File: config.mk
export PLATFORM = ihp-sg13g2
export DESIGN_NAME = instruction_fetch_unit_flat
export DESIGN_NICKNAME = d
export VERILOG_FILES = /design/src/rtl/isa_pkg.sv /design/src/rtl/instruction_fetch_unit_if.sv /design/src/rtl/pc_target_calc.sv /design/src/rtl/instruction_fetch_unit.sv /design/src/flat_wrapper.sv
export SDC_FILE = /design/constraint.sdc
export NUM_CORES = 1
export LEC_CHECK = 0
export BUFFER_PORTS_ARGS = -buffer_cell sg13g2_buf_2
export CELL_PAD_IN_SITES_DETAIL_PLACEMENT = 2
export CELL_PAD_IN_SITES_GLOBAL_PLACEMENT = 2
export CORE_ASPECT_RATIO = 0.6
export CORE_MARGIN = 24
export CORE_UTILIZATION = 35
export DETAILED_ROUTE_END_ITERATION = 12
export PLACE_DENSITY_LB_ADDON = 0.08
export SYNTH_ARGS = -nofsm -noshare
export SYNTH_HDL_FRONTEND = slang
export SYNTH_HIERARCHICAL = 1
export SYNTH_SLANG_ARGS = --single-unit
File: constraint.sdc
create_clock -name clock -period 3.1 [get_ports clock]
set_input_delay 0.31 -clock clock [delete_from_list [all_inputs] [get_ports clock]]
set_output_delay 0.31 -clock clock [all_outputs]
set_load 0.02 [all_outputs]
File: src/rtl/isa_pkg.sv
// Shared ISA definitions: field widths, instruction-register field positions
// and the fetch FSM state encoding.
package isa_pkg;

  localparam int OPCODE_W = 4;
  localparam int REG_W    = 3;
  localparam int IIMM_W   = 6;
  localparam int JIMM_W   = 12;
  localparam int INSTR_W  = 16;

  // Field positions as decoded by the instruction register
  localparam int OP_MSB   = 15;
  localparam int OP_LSB   = 12;
  localparam int RS_MSB   = 11;
  localparam int RS_LSB   = 9;
  localparam int RT_MSB   = 8;
  localparam int RT_LSB   = 6;
  localparam int RD_MSB   = 5;
  localparam int RD_LSB   = 3;
  localparam int FUNK_MSB = 2;
  localparam int FUNK_LSB = 0;

  typedef enum logic [0:0] {
    FETCH_IDLE = 1'b0,
    FETCH_REQ  = 1'b1
  } fetch_state_e;

  function automatic logic [OPCODE_W-1:0] opcode_of(input logic [INSTR_W-1:0] instr);
    return instr[OP_MSB:OP_LSB];
  endfunction

endpackage

File: src/rtl/instruction_fetch_unit_if.sv
// Instruction-memory read channel. A read is offered while mem_req is high and
// completes on the first rising edge where mem_req and mem_ready are both high;
// mem_addr is held stable for the whole request and mem_rdata is valid with mem_ready.
interface instruction_fetch_unit_if #(
  parameter int PC_W = 16
);
  import isa_pkg::*;

  logic               mem_req;
  logic [PC_W-1:0]    mem_addr;
  logic               mem_ready;
  logic [INSTR_W-1:0] mem_rdata;

  modport master (
    output mem_req,
    output mem_addr,
    input  mem_ready,
    input  mem_rdata
  );

  modport slave (
    input  mem_req,
    input  mem_addr,
    output mem_ready,
    output mem_rdata
  );

endinterface

File: src/rtl/pc_target_calc.sv
// Combinational redirect target: jump keeps the upper PC bits, branch adds a
// sign-extended word offset with modulo-2^PC_W wrap. Jump wins over branch.
module pc_target_calc
  import isa_pkg::*;
#(
  parameter int PC_W = 16
) (
  input  logic [PC_W-1:0]   pc,
  input  logic [IIMM_W-1:0] iImm,
  input  logic [JIMM_W-1:0] jImm,
  input  logic              branch_take,
  input  logic              jump_take,
  output logic [PC_W-1:0]   target,
  output logic              redirect
);

  logic [PC_W-1:0] branch_tgt;
  logic [PC_W-1:0] jump_tgt;

  assign branch_tgt = pc + {{(PC_W-IIMM_W){iImm[IIMM_W-1]}}, iImm};
  assign jump_tgt   = {pc[PC_W-1:JIMM_W], jImm};

  always_comb begin
    target   = pc;
    redirect = 1'b0;
    if (jump_take) begin
      target   = jump_tgt;
      redirect = 1'b1;
    end else if (branch_take) begin
      target   = branch_tgt;
      redirect = 1'b1;
    end
  end

endmodule

File: src/rtl/instruction_fetch_unit.sv
// Program counter plus single-outstanding instruction fetch. Each accepted word
// is presented on IR_in with a one-cycle IRWrite strobe for the instruction register.
module instruction_fetch_unit
  import isa_pkg::*;
#(
  parameter int              PC_W     = 16,
  parameter logic [PC_W-1:0] RESET_PC = 16'h0000
) (
  input  logic                clock,
  input  logic                reset_n,
  input  logic                fetch_start,
  input  logic                branch_take,
  input  logic [IIMM_W-1:0]   iImm,
  input  logic                jump_take,
  input  logic [JIMM_W-1:0]   jImm,
  instruction_fetch_unit_if.master mem,
  output logic [INSTR_W-1:0]  IR_in,
  output logic                IRWrite,
  output logic [PC_W-1:0]     pc,
  output logic                busy,
  output logic [0:0]          state_dbg,
  output logic                redir_pend_dbg
);

  localparam logic [0:0] S_IDLE = FETCH_IDLE;
  localparam logic [0:0] S_REQ  = FETCH_REQ;

  logic [0:0]         state;
  logic [PC_W-1:0]    pc_q;
  logic               mem_req_q;
  logic [PC_W-1:0]    mem_addr_q;
  logic [INSTR_W-1:0] ir_q;
  logic               irw_q;
  logic               busy_q;
  logic               redir_pend;
  logic [PC_W-1:0]    redir_pc;

  logic [PC_W-1:0]    target;
  logic               redirect;
  logic [PC_W-1:0]    pc_next;

  // One calculator serves both the IDLE update and the REQ-time latch; in both
  // cases the base is the current pc register.
  pc_target_calc #(
    .PC_W (PC_W)
  ) u_calc (
    .pc          (pc_q),
    .iImm        (iImm),
    .jImm        (jImm),
    .branch_take (branch_take),
    .jump_take   (jump_take),
    .target      (target),
    .redirect    (redirect)
  );

  assign pc_next = redirect ? target : pc_q;

  always_ff @(posedge clock or negedge reset_n) begin
    if (!reset_n) begin
      state      <= S_IDLE;
      pc_q       <= RESET_PC;
      mem_req_q  <= 1'b0;
      mem_addr_q <= '0;
      ir_q       <= '0;
      irw_q      <= 1'b0;
      busy_q     <= 1'b0;
      redir_pend <= 1'b0;
      redir_pc   <= '0;
    end else begin
      irw_q <= 1'b0;
      case (state)
        S_IDLE: begin
          if (fetch_start) begin
            mem_addr_q <= pc_next;
            mem_req_q  <= 1'b1;
            busy_q     <= 1'b1;
            state      <= S_REQ;
          end else begin
            pc_q <= pc_next;
          end
        end
        S_REQ: begin
          if (mem.mem_ready) begin
            mem_req_q  <= 1'b0;
            busy_q     <= 1'b0;
            redir_pend <= 1'b0;
            state      <= S_IDLE;
            // A redirect arriving on the completion edge counts as the latest one
            if (redirect) begin
              pc_q <= target;
            end else if (redir_pend) begin
              pc_q <= redir_pc;
            end else begin
              ir_q  <= mem.mem_rdata;
              irw_q <= 1'b1;
              pc_q  <= mem_addr_q + {{(PC_W-1){1'b0}}, 1'b1};
            end
          end else if (redirect) begin
            redir_pc   <= target;
            redir_pend <= 1'b1;
          end
        end
        default: state <= S_IDLE;
      endcase
    end
  end

  assign mem.mem_req     = mem_req_q;
  assign mem.mem_addr    = mem_addr_q;
  assign IR_in           = ir_q;
  assign IRWrite         = irw_q;
  assign pc              = pc_q;
  assign busy            = busy_q;
  assign state_dbg       = state;
  assign redir_pend_dbg  = redir_pend;

endmodule

File: src/flat_wrapper.sv
// flat-port wrapper written by rule: the top's interface ports become plain ports
module instruction_fetch_unit_flat import isa_pkg::*;
#(
  parameter int              PC_W     = 16,
  parameter logic [PC_W-1:0] RESET_PC = 16'h0000
)
  (clock, reset_n, fetch_start, branch_take, iImm, jump_take, jImm, IR_in, IRWrite, pc, busy, state_dbg, redir_pend_dbg, mem_mem_req, mem_mem_addr, mem_mem_ready, mem_mem_rdata);
  instruction_fetch_unit_if #(.PC_W(PC_W)) mem_i ();
  input  logic clock;
  input  logic reset_n;
  input  logic fetch_start;
  input  logic branch_take;
  input  logic [IIMM_W-1:0] iImm;
  input  logic jump_take;
  input  logic [JIMM_W-1:0] jImm;
  output logic [INSTR_W-1:0] IR_in;
  output logic IRWrite;
  output logic [PC_W-1:0] pc;
  output logic busy;
  output logic [0:0] state_dbg;
  output logic redir_pend_dbg;
  output wire logic [$bits(mem_i.mem_req)-1:0] mem_mem_req;
  output wire logic [$bits(mem_i.mem_addr)-1:0] mem_mem_addr;
  input wire logic [$bits(mem_i.mem_ready)-1:0] mem_mem_ready;
  input wire logic [$bits(mem_i.mem_rdata)-1:0] mem_mem_rdata;
  assign mem_mem_req = mem_i.mem_req;
  assign mem_mem_addr = mem_i.mem_addr;
  assign mem_i.mem_ready = mem_mem_ready;
  assign mem_i.mem_rdata = mem_mem_rdata;
  instruction_fetch_unit #(.PC_W(PC_W), .RESET_PC(RESET_PC)) u_core (.clock(clock), .reset_n(reset_n), .fetch_start(fetch_start), .branch_take(branch_take), .iImm(iImm), .jump_take(jump_take), .jImm(jImm), .mem(mem_i), .IR_in(IR_in), .IRWrite(IRWrite), .pc(pc), .busy(busy), .state_dbg(state_dbg), .redir_pend_dbg(redir_pend_dbg));
endmodule
==> flow_metrics.env, run 1 <==
export IMPL_status="finished with violations"
export IMPL_failed_checks="fanout limit"
export IMPL_number_of_levels_the_h_tree_was_split_into=4
export IMPL_power_sequential_fraction=0.452
export IMPL_critical_path_endpoint_type="register"
export IMPL_pwrdens_mw_per_mm2=452
export IMPL_worst_hold_path_endpoint="u_core/IR_in[14]"
export IMPL_grt_first_pass_wirelength_um=32300
export IMPL_power_frac_clock=0.268
export IMPL_post_synth_cell_area_avg_um2=16.1
export IMPL_syn_cell_area_mm2=0.00748
export IMPL_slew_viol_final=0
export IMPL_timing_critical_path_from="u_core/pc[0]"
export IMPL_dominant_combinational_cell_family_by_area_after_synthesis="simple AND/OR/NAND/NOR gates"
export IMPL_grt_remaining_overflow=0
export IMPL_total_clock_buffers_created_by_cts=17
export IMPL_synth_compound_area_share=0.159
export IMPL_cts_root_buffer="buf_8"
export IMPL_maxClockFrequency_mhz=447
export IMPL_postSynth_topFlopCell="dfrbpq_1"
export IMPL_setup_viol=0
export IMPL_synth_xor_xnor_area_share=0.0621
export IMPL_total_detailed_routing_wirelength_um=21200
export IMPL_1st_iter_drt_viols=183
export IMPL_synth_top_cell_by_area="dfrbpq_1"
export IMPL_synth_top_cell_area_share=0.445
export IMPL_post_cts_setup_buffer_count=0
export IMPL_port_buffer_count=92
export IMPL_die_y_extent_um=161
export IMPL_cellInternalPower_w=0.00293
export IMPL_worstReg2RegEnd="u_core/mem.mem_addr[7]"
export IMPL_first_pass_iters=4
export IMPL_dr_total_vias=3814
export IMPL_worst_setup_hold_path_clk_slew_ns=0.03
export IMPL_core_area_mm2=0.0207
export IMPL_hold_path_startpoint="mem_mem_rdata[14]"
export IMPL_grt_max_degree=17
export IMPL_cpMaxStageDelayCell="a221oi_1"
export IMPL_cp_top_family="compound AO/OA/AOI/OAI gates"
export IMPL_post_route_cells_drive_above_1_share=0.188
export IMPL_skew_ns=0.00499
export IMPL_max_clock_path_buffers=2
export IMPL_netlist_instances=465
export IMPL_cap_violations=0
export IMPL_tritoncts_num_sinks=68
export IMPL_final_min_period_over_clock_period=0.722
export IMPL_synth_seq_cells=68
export IMPL_cts_hold_fix_buffers=0
export IMPL_worstPathRequired_ns=3.26
export IMPL_drcViolationCount=0
export IMPL_synth_simple_area_share=0.194
export IMPL_whs_path_depth=2
export IMPL_crit_buf_inv=1
export IMPL_least_margin_pin_slew_ns=0.334
export IMPL_vdd_ir_drop_max_uv=5870
export IMPL_area_delta_synth_final_pct=23.1
export IMPL_yosys_mux_area_fraction=0.0878
export IMPL_timing_final_hold_violations=0
export IMPL_dieWidth_um=237
export IMPL_power_leakage_nw=758
export IMPL_synth_cell_types=32
export IMPL_critical_path_max_stage_delay_ns=0.34
export IMPL_swShare=0.296
export IMPL_yosys_top_cells_area="dfrbpq_1 45%, mux2_1 8.2%, o21ai_1 5.2%"
export IMPL_ff2ff_setup_slack_ns=0.86
export IMPL_ioPinCount=93
export IMPL_type_of_the_most_critical_hold_path="in2reg"
export IMPL_tapCellCount=0
export IMPL_fanout_violations=1
export IMPL_fp_dieArea_mm2=0.0382
export IMPL_grt_use_total=0.0755
export IMPL_grt_setup_unrepaired="no"
export IMPL_drt_vias_per_instance=6.27
export IMPL_synth_net_count=505
export IMPL_grt_pass1_vias=4332
export IMPL_worstReg2RegStart="u_core/pc[0]"
export IMPL_start_util=0.362
export IMPL_critPathKind="reg2reg"
export IMPL_worstSkewPairLatency_ns=0.30
export IMPL_post_cts_resize_count=0
export IMPL_synth_warning_count=5
export IMPL_hpwl_um=17200
export IMPL_critPathArrivalTime_ns=2.40
export IMPL_final_antenna_net_count=0
export IMPL_design_final_nets=638
export IMPL_switchingPower_w=0.00123
export IMPL_finalCriticalPeriod_ns=2.24
export IMPL_wl_per_cell_um=34.9
export IMPL_worst_setup_path_start_kind="register"
export IMPL_final_core_utilization=0.445
export IMPL_maxSlewHeadroom=0.867
export IMPL_gpl_final_weighted_congestion=0.474
export IMPL_antenna_diode_count=0
export IMPL_rr_worst_depth=11
export IMPL_synth_seq_area_share=0.445
export IMPL_tritoncts="done"
export IMPL_power_combinational_fraction=0.280
export IMPL_timing_critical_path_cells="nand3_1 > a221oi_1 > o21ai_1 > a21oi_2 > buf_1 > mux2_1 > xor2_1 > o21ai_1 > and2_1 > a21oi_1 > a21oi_1"
export IMPL_fp_row_count=29
export IMPL_crit_fanout=8
export IMPL_tns_ns=0
export IMPL_antenna_violations_before_repair=0
through the flow:
step	std cells	power, W	cell area [um^2]	hold slack, ns	worst slack [ns]
floorplan	465	0.00255	7480	0.280	1.39
global placement	579	0.00303	8400	0.295	0.984
detailed placement	579	0.00307	8400	0.297	0.832
CTS	608	0.00420	9210	0.187	0.868
global route	608	0.00438	9210	0.187	0.636
finish	608	0.00416	9210	0.208	0.861
layer usage:
metal   GRT usage  routed length [um]  up-vias
Metal2      0.180               11300     1823
Metal1          -                   -     1959
Metal5          0                   0        -
Metal3      0.127                9740       32
Metal4   0.000228                 217        0
cells by family after synthesis:
| logic type | after synthesis |
|---|---|
| AOI/OAI and AO/OA | 117 |
| DFF | 68 |
| muxes | 36 |
| xor gates and xnor gates | 32 |
| buffers and inverters | 47 |
| and+or+nand+nor | 165 |
registers in the layout, indices dropped and copies added (netlist names):
signal	flops
u_core/IR_in	16
u_core/mem.mem_addr	16
u_core/pc	16
u_core/redir_pc	16
u_core/IRWrite	1
u_core/busy	1
u_core/redir_pend_dbg	1
u_core/state_dbg	1
worst max path at each step:
stage | to | slack (ns) | cells past startpoint
global route | u_core/pc[15] | 0.64 | 10
floorplan | u_core/mem.mem_addr[9] | 1.39 | 10
CTS | u_core/mem.mem_addr[7] | 0.87 | 11
finish | u_core/mem.mem_addr[7] | 0.86 | 11
detailed placement | u_core/mem.mem_addr[7] | 0.83 | 12
global placement | u_core/mem.mem_addr[9] | 0.98 | 12
Yosys cell counts (4+ instances only):
| cell | n |
|---|---|
| or2_1 | 8 |
| nand3_1 | 9 |
| xor2_1 | 17 |
| mux2_1 | 34 |
| nand4_1 | 8 |
| a221oi_1 | 17 |
| a21oi_1 | 42 |
| nand2b_1 | 15 |
| and2_1 | 29 |
| buf_2 | 6 |
| a22oi_1 | 11 |
| nor3_1 | 5 |
| nor2_1 | 31 |
| inv_1 | 19 |
| nand2_1 | 36 |
| o21ai_1 | 43 |
| buf_4 | 7 |
| nor2b_1 | 8 |
| buf_1 | 14 |
| xnor2_1 | 15 |
| dfrbpq_1 | 68 |
| and4_1 | 4 |
power by group through the flow:
| stage | sequential (W) | clock (W) | combinational (W) |
|---|---|---|---|
| finish | 0.00188 | 0.00111 | 0.00117 |
| global route | 0.00193 | 0.00117 | 0.00128 |
| CTS | 0.00189 | 0.00113 | 0.00118 |
| detailed placement | 0.00189 | 0 | 0.00117 |
| global placement | 0.00189 | 0 | 0.00114 |
| floorplan | 0.00197 | 0 | 0.000585 |
layout by cell type (no fill, tap or decap), types with 4 or more instances in the layout:
cell	netlist	layout
a22oi_1	11	11
xnor2_1	15	15
a221oi_1	17	17
xor2_1	17	17
nor3_1	5	5
and4_1	4	4
nand3_1	9	9
o21ai_1	43	43
nand2_1	36	36
mux2_1	34	34
buf_2	6	92
or2_1	8	8
dfrbpq_1	68	68
inv_1	19	31
nand2b_1	15	15
buf_1	14	50
nor2_1	31	31
buf_16	0	16
nor2b_1	8	8
and2_1	29	29
a21oi_1	42	42
nand4_1	8	8
final cells by class:
class	count	area [um^2]
clock inverters	12	65.3
flip-flops and latches	68	3330
fillers	1368	11500
clock buffers	17	749
multi-input cells	350	3760
inverters	19	103
repair buffers	142	1200
Note: power is estimated with default switching activity, not from simulation.
==> run 2, diff against run 1 <==
--- a/config.mk
+++ b/config.mk
@@ -10,7 +10,7 @@
 export CELL_PAD_IN_SITES_GLOBAL_PLACEMENT = 2
 export CORE_ASPECT_RATIO = 0.6
 export CORE_MARGIN = 24
-export CORE_UTILIZATION = 35
+export CORE_UTILIZATION = 33
 export DETAILED_ROUTE_END_ITERATION = 12
 export PLACE_DENSITY_LB_ADDON = 0.08
 export SYNTH_ARGS = -nofsm -noshare
==> constraint.sdc (replaced) <==
create_clock -name clock -period 2 [get_ports clock]
set_input_delay 0.2 -clock clock [delete_from_list [all_inputs] [get_ports clock]]
set_output_delay 0.2 -clock clock [all_outputs]
set_load 0.02 [all_outputs]
==> flow_metrics.env, run 2 (same netlist as run 1, synthesis figures left out) <==
export IMPL_cp_common_cell="a221oi_1"
export IMPL_antenna_diode_count=0
export IMPL_hold_path_startpoint="mem_mem_rdata[10]"
export IMPL_least_margin_pin_slew_ns=0.439
export IMPL_worst_setup_hold_path_clk_slew_ns=0.03
export IMPL_fanout_violations=1
export IMPL_ff2ff_setup_slack_ns=0.15
export IMPL_fp_dieArea_mm2=0.0399
export IMPL_post_place_ws_ns=0.0647
export IMPL_max_clock_path_buffers=2
export IMPL_dp_cells=584
export IMPL_port_buffer_count=92
export IMPL_vdd_ir_drop_max_uv=15400
export IMPL_grt_max_degree=17
export IMPL_final_cell_mix="98 x buf_2, 68 x dfrbpq_1, 50 x buf_1"
export IMPL_critical_path_endpoint_type="register"
export IMPL_maxClockFrequency_mhz=541
export IMPL_number_of_levels_the_h_tree_was_split_into=4
export IMPL_timing_critical_path_from="u_core/pc[0]"
export IMPL_cpMaxStageDelayCell="dfrbpq_1"
export IMPL_crit_fanout=4
export IMPL_skew_ns=0.00570
export IMPL_worst_setup_path_start_kind="register"
export IMPL_critical_path_max_stage_delay_ns=0.21
export IMPL_failed_checks="fanout limit"
export IMPL_cap_violations=0
export IMPL_drcViolationCount=0
export IMPL_hpwl_um=17100
export IMPL_maxSlewHeadroom=0.825
export IMPL_mostFrequentLayoutCell="buf_2"
export IMPL_worstSkewPairLatency_ns=0.30
export IMPL_worstPathRequired_ns=2.16
export IMPL_fillCellCount=1472
export IMPL_tritoncts="done"
export IMPL_rr_worst_depth=10
export IMPL_1st_iter_drt_viols=195
export IMPL_fin_ws_ns=0.152
export IMPL_dr_total_vias=3792
export IMPL_critPathArrivalTime_ns=2.00
export IMPL_status="finished with violations"
export IMPL_antenna_violations_before_repair=0
export IMPL_drt_vias_per_instance=6.18
export IMPL_area_delta_synth_final_pct=23.9
export IMPL_slew_viol_final=0
export IMPL_gpl_final_weighted_congestion=0.487
export IMPL_grtUsagemetal4=0
export IMPL_type_of_the_most_critical_hold_path="in2reg"
export IMPL_design_area_mm2=0.00927
export IMPL_setup_viol=0
export IMPL_timing_final_hold_violations=0
export IMPL_final_min_period_over_clock_period=0.924
export IMPL_start_util=0.340
export IMPL_finalCriticalPeriod_ns=1.85
export IMPL_wl_per_cell_um=34.1
export IMPL_whs_path_depth=2
export IMPL_final_antenna_net_count=0
export IMPL_core_area_mm2=0.0220
export IMPL_timing_critical_path_cells="nand3_1 > a221oi_1 > buf_2 > o21ai_1 > or2_1 > nand2_1 > mux2_1 > xnor2_1 > a221oi_1 > a221oi_1"
export IMPL_post_route_cells_drive_above_1_share=0.195
export IMPL_total_clock_buffers_created_by_cts=17
export IMPL_gr_usage_metal2=0.163
export IMPL_critPathKind="reg2reg"
export IMPL_power_leakage_nw=835
export IMPL_design_final_nets=644
export IMPL_global_route_peak_usage_layer="Metal2"
export IMPL_grt_remaining_overflow=0
export IMPL_tritoncts_num_sinks=68
export IMPL_total_detailed_routing_wirelength_um=20900
export IMPL_grt_first_pass_wirelength_um=31600
export IMPL_placedInstanceArea_mm2=0.00844
export IMPL_cts_root_buffer="buf_8"
export IMPL_final_cells=614
export IMPL_ioPinCount=93
export IMPL_worstReg2RegStart="u_core/pc[0]"
export IMPL_groute_layer_metal3_usage=0.125
export IMPL_tapCellCount=0
export IMPL_die_y_extent_um=165
export IMPL_grt_use_total=0.0709
export IMPL_first_pass_iters=4
export IMPL_fp_row_count=30
export IMPL_pwrdens_mw_per_mm2=696
export IMPL_dieWidth_um=242
export IMPL_grt_pass1_vias=4312
## run 2: cell types whose count changed in the layout (fill, tap and decap cells not counted), sizes merged
cell  before  now
buf      159  165
## run 2: metal layers
metal   wire, um  vias to the layer above  share of wire
Metal2     10800                     1792           0.52
Metal3      9990                       28           0.48
Metal5         0                        -              0
Metal1         -                     1972              -
Metal4       144                        0         0.0069
## run 2: stage by stage
stage          utilization  setup TNS [ns]  hold slack (ns)  power [W]
2_1_floorplan            -               0            0.280    0.00395
3_3_place_gp         0.384               0            0.300    0.00472
3_5_place_dp         0.384               0            0.302    0.00476
4_1_cts              0.421               0           0.0837    0.00651
5_1_grt              0.421         -0.0285           0.0697    0.00679
6_report             0.421               0           0.0981    0.00645
## run 2: worst paths after layout
kind	endpoint
min in group asynchronous	u_core/busy
min	u_core/IR_in[10]
min reg2reg	u_core/redir_pc[13]
max	u_core/pc[14]
max reg2reg	u_core/pc[14]
max in group asynchronous	u_core/redir_pc[12]
## run 2: final cells by class
class	count	area (um^2)	area share
Sequential cell	68	3330	0.360
Clock inverter	12	65.3	0.00705
Timing Repair Buffer	148	1250	0.135
Clock buffer	17	749	0.0809
Multi-Input combinational cell	350	3760	0.406
Inverter	19	103	0.0112
## run 2: what timing repair did
action                     4_1_cts  5_1_grt
setup endpoints to repair        0        6
gates resized for setup          0        0
setup buffers                    0        1
hold buffers                     0        0
## run 2: critical path: cells and delay by family (launching register included)
| family | cells | cell delay [ns] |
|---|---|---|
| XOR/XNOR | 1 | 0.20 |
| buffers and inverters | 1 | 0.13 |
| AND/OR/NAND/NOR | 3 | 0.39 |
| multiplexers | 1 | 0.18 |
| flip-flops | 1 | 0.21 |
| AO/OA/AOI/OAI | 4 | 0.60 |
## run 2: power breakdown
group | total [W] | switching, W | internal [W]
combinational | 0.00182 | 0.00102 | 0.000797
sequential | 0.00290 | 0.000357 | 0.00254
clock | 0.00173 | 0.000513 | 0.00121
total | 0.00645 | 0.00189 | 0.00455
==> run 3, diff against run 2 <==
--- a/config.mk
+++ b/config.mk
@@ -13,6 +13,7 @@
 export CORE_UTILIZATION = 33
 export DETAILED_ROUTE_END_ITERATION = 12
 export PLACE_DENSITY_LB_ADDON = 0.08
+export RECOVER_POWER = 50
 export SYNTH_ARGS = -nofsm -noshare
 export SYNTH_HDL_FRONTEND = slang
 export SYNTH_HIERARCHICAL = 1
==> flow_metrics.env, run 3 (same netlist as run 1, synthesis figures left out) <==
export IMPL_grt_max_degree=17
export IMPL_final_cell_mix="78 x buf_1, 70 x buf_2, 68 x dfrbpq_1"
export IMPL_cts_root_buffer="buf_8"
export IMPL_post_cts_setup_buffer_count=0
export IMPL_dieWidth_um=242
export IMPL_worst_hold_path_endpoint="u_core/IR_in[10]"
export IMPL_whs_path_depth=2
export IMPL_number_of_levels_the_h_tree_was_split_into=4
export IMPL_antenna_diode_count=0
export IMPL_least_margin_pin_slew_ns=0.439
export IMPL_grt_use_total=0.0709
export IMPL_area_delta_synth_final_pct=23.2
export IMPL_status="finished with violations"
export IMPL_timing_final_hold_violations=0
export IMPL_wl_per_cell_um=34.1
export IMPL_dp_cells=584
export IMPL_final_min_period_over_clock_period=0.919
export IMPL_drcViolationCount=0
export IMPL_design_final_nets=644
export IMPL_tritoncts="done"
export IMPL_post_cts_resize_count=0
export IMPL_placedInstanceArea_mm2=0.00844
export IMPL_mostFrequentLayoutCell="buf_1"
export IMPL_total_detailed_routing_wirelength_um=20900
export IMPL_final_core_utilization=0.419
export IMPL_post_route_cells_drive_above_1_share=0.150
export IMPL_antenna_violations_before_repair=0
export IMPL_rr_worst_depth=10
export IMPL_grt_first_pass_wirelength_um=31600
export IMPL_pwrdens_mw_per_mm2=695
export IMPL_1st_iter_drt_viols=219
export IMPL_worstReg2RegStart="u_core/pc[0]"
export IMPL_fanout_violations=1
export IMPL_worstPathRequired_ns=2.15
export IMPL_critPathKind="reg2reg"
export IMPL_total_power_w=0.00641
export IMPL_drt_vias_per_instance=6.18
export IMPL_max_clock_path_buffers=2
export IMPL_port_buffer_count=92
export IMPL_tritoncts_num_sinks=68
export IMPL_final_cells=614
export IMPL_hold_path_startpoint="mem_mem_rdata[10]"
export IMPL_tapCellCount=0
export IMPL_maxClockFrequency_mhz=544
export IMPL_worst_hold_slack_ns=0.0979
export IMPL_worstReg2RegEnd="u_core/pc[15]"
export IMPL_final_antenna_net_count=0
export IMPL_setup_viol=0
export IMPL_slew_viol_final=0
export IMPL_dr_total_vias=3795
export IMPL_critical_path_endpoint_type="register"
export IMPL_type_of_the_most_critical_hold_path="in2reg"
export IMPL_grt_pass1_vias=4312
export IMPL_fp_dieArea_mm2=0.0399
export IMPL_cts_hold_fix_buffers=0
export IMPL_vdd_ir_drop_max_uv=15500
export IMPL_worst_setup_path_start_kind="register"
export IMPL_total_clock_buffers_created_by_cts=17
export IMPL_design_area_mm2=0.00922
export IMPL_start_util=0.340
export IMPL_cap_violations=0
export IMPL_skew_ns=0.00596
export IMPL_core_area_mm2=0.0220
export IMPL_critPathArrivalTime_ns=1.99
export IMPL_failed_checks="fanout limit"
export IMPL_ff2ff_setup_slack_ns=0.16
export IMPL_worst_setup_hold_path_clk_slew_ns=0.03
export IMPL_hpwl_um=17100
export IMPL_first_pass_iters=4
export IMPL_maxSlewHeadroom=0.825
export IMPL_gpl_final_weighted_congestion=0.487
export IMPL_crit_fanout=7
export IMPL_power_leakage_nw=835
export IMPL_worstSkewPairLatency_ns=0.30
export IMPL_fp_row_count=30
export IMPL_finalCriticalPeriod_ns=1.84
export IMPL_grt_remaining_overflow=0
export IMPL_ioPinCount=93
export IMPL_die_y_extent_um=165
run 3: cell count changes in the layout (fill, tap and decap cells not counted):
cell,before,now
buf_1,50,78
buf_2,98,70
run 3: how the worst max path moves through the flow:
stage / slack, ns / end / cells past startpoint / start
6_report: 0.16 / u_core/pc[15] / 10 / u_core/pc[0]
3_3_place_gp: 0.12 / u_core/pc[14] / 10 / iImm[0]
4_1_cts: 0.1 / u_core/pc[14] / 9 / u_core/pc[0]
5_1_grt: -0.02 / u_core/pc[14] / 10 / u_core/pc[0]
2_1_floorplan: 0.29 / u_core/mem.mem_addr[9] / 10 / u_core/pc[0]
3_5_place_dp: 0.06 / u_core/pc[14] / 10 / iImm[0]
run 3: critical path, cell delays in order (launching register included):
cell,delay (ns)
dfrbpq_1,0.21
nand3_1,0.14
a221oi_1,0.17
buf_2,0.13
o21ai_1,0.08
a21oi_2,0.21
nand4_1,0.16
o21ai_1,0.11
xor2_1,0.23
a221oi_1,0.13
a221oi_1,0.14
run 3: area by class of cell:
type / count / area [um^2]
inverters: 19 / 103
fillers: 1488 / 12800
repair buffers: 148 / 1200
clock buffers: 17 / 749
multi-input cells: 350 / 3760
clock inverters: 12 / 65.3
flip-flops and latches: 68 / 3330
run 3: per-stage QoR:
| stage | setup TNS (ns) | setup WS [ns] |
|---|---|---|
| 2_1_floorplan | 0 | 0.287 |
| 3_3_place_gp | 0 | 0.116 |
| 3_5_place_dp | 0 | 0.0647 |
| 4_1_cts | 0 | 0.0951 |
| 5_1_grt | -0.0285 | -0.0161 |
| 6_report | 0 | 0.162 |
run 3: report_power, final:
| group | switching, W | total, W | internal, W |
|---|---|---|---|
| sequential | 0.000356 | 0.00290 | 0.00254 |
| combinational | 0.00102 | 0.00178 | 0.000761 |
| clock | 0.000513 | 0.00173 | 0.00121 |
run 3: routing by layer:
metal	vias to the layer above	routed length, um	global-route usage
Metal1	1972	-	-
Metal2	1790	10800	0.163
Metal3	33	10000	0.125
Metal4	0	144	0
Metal5	-	0	0
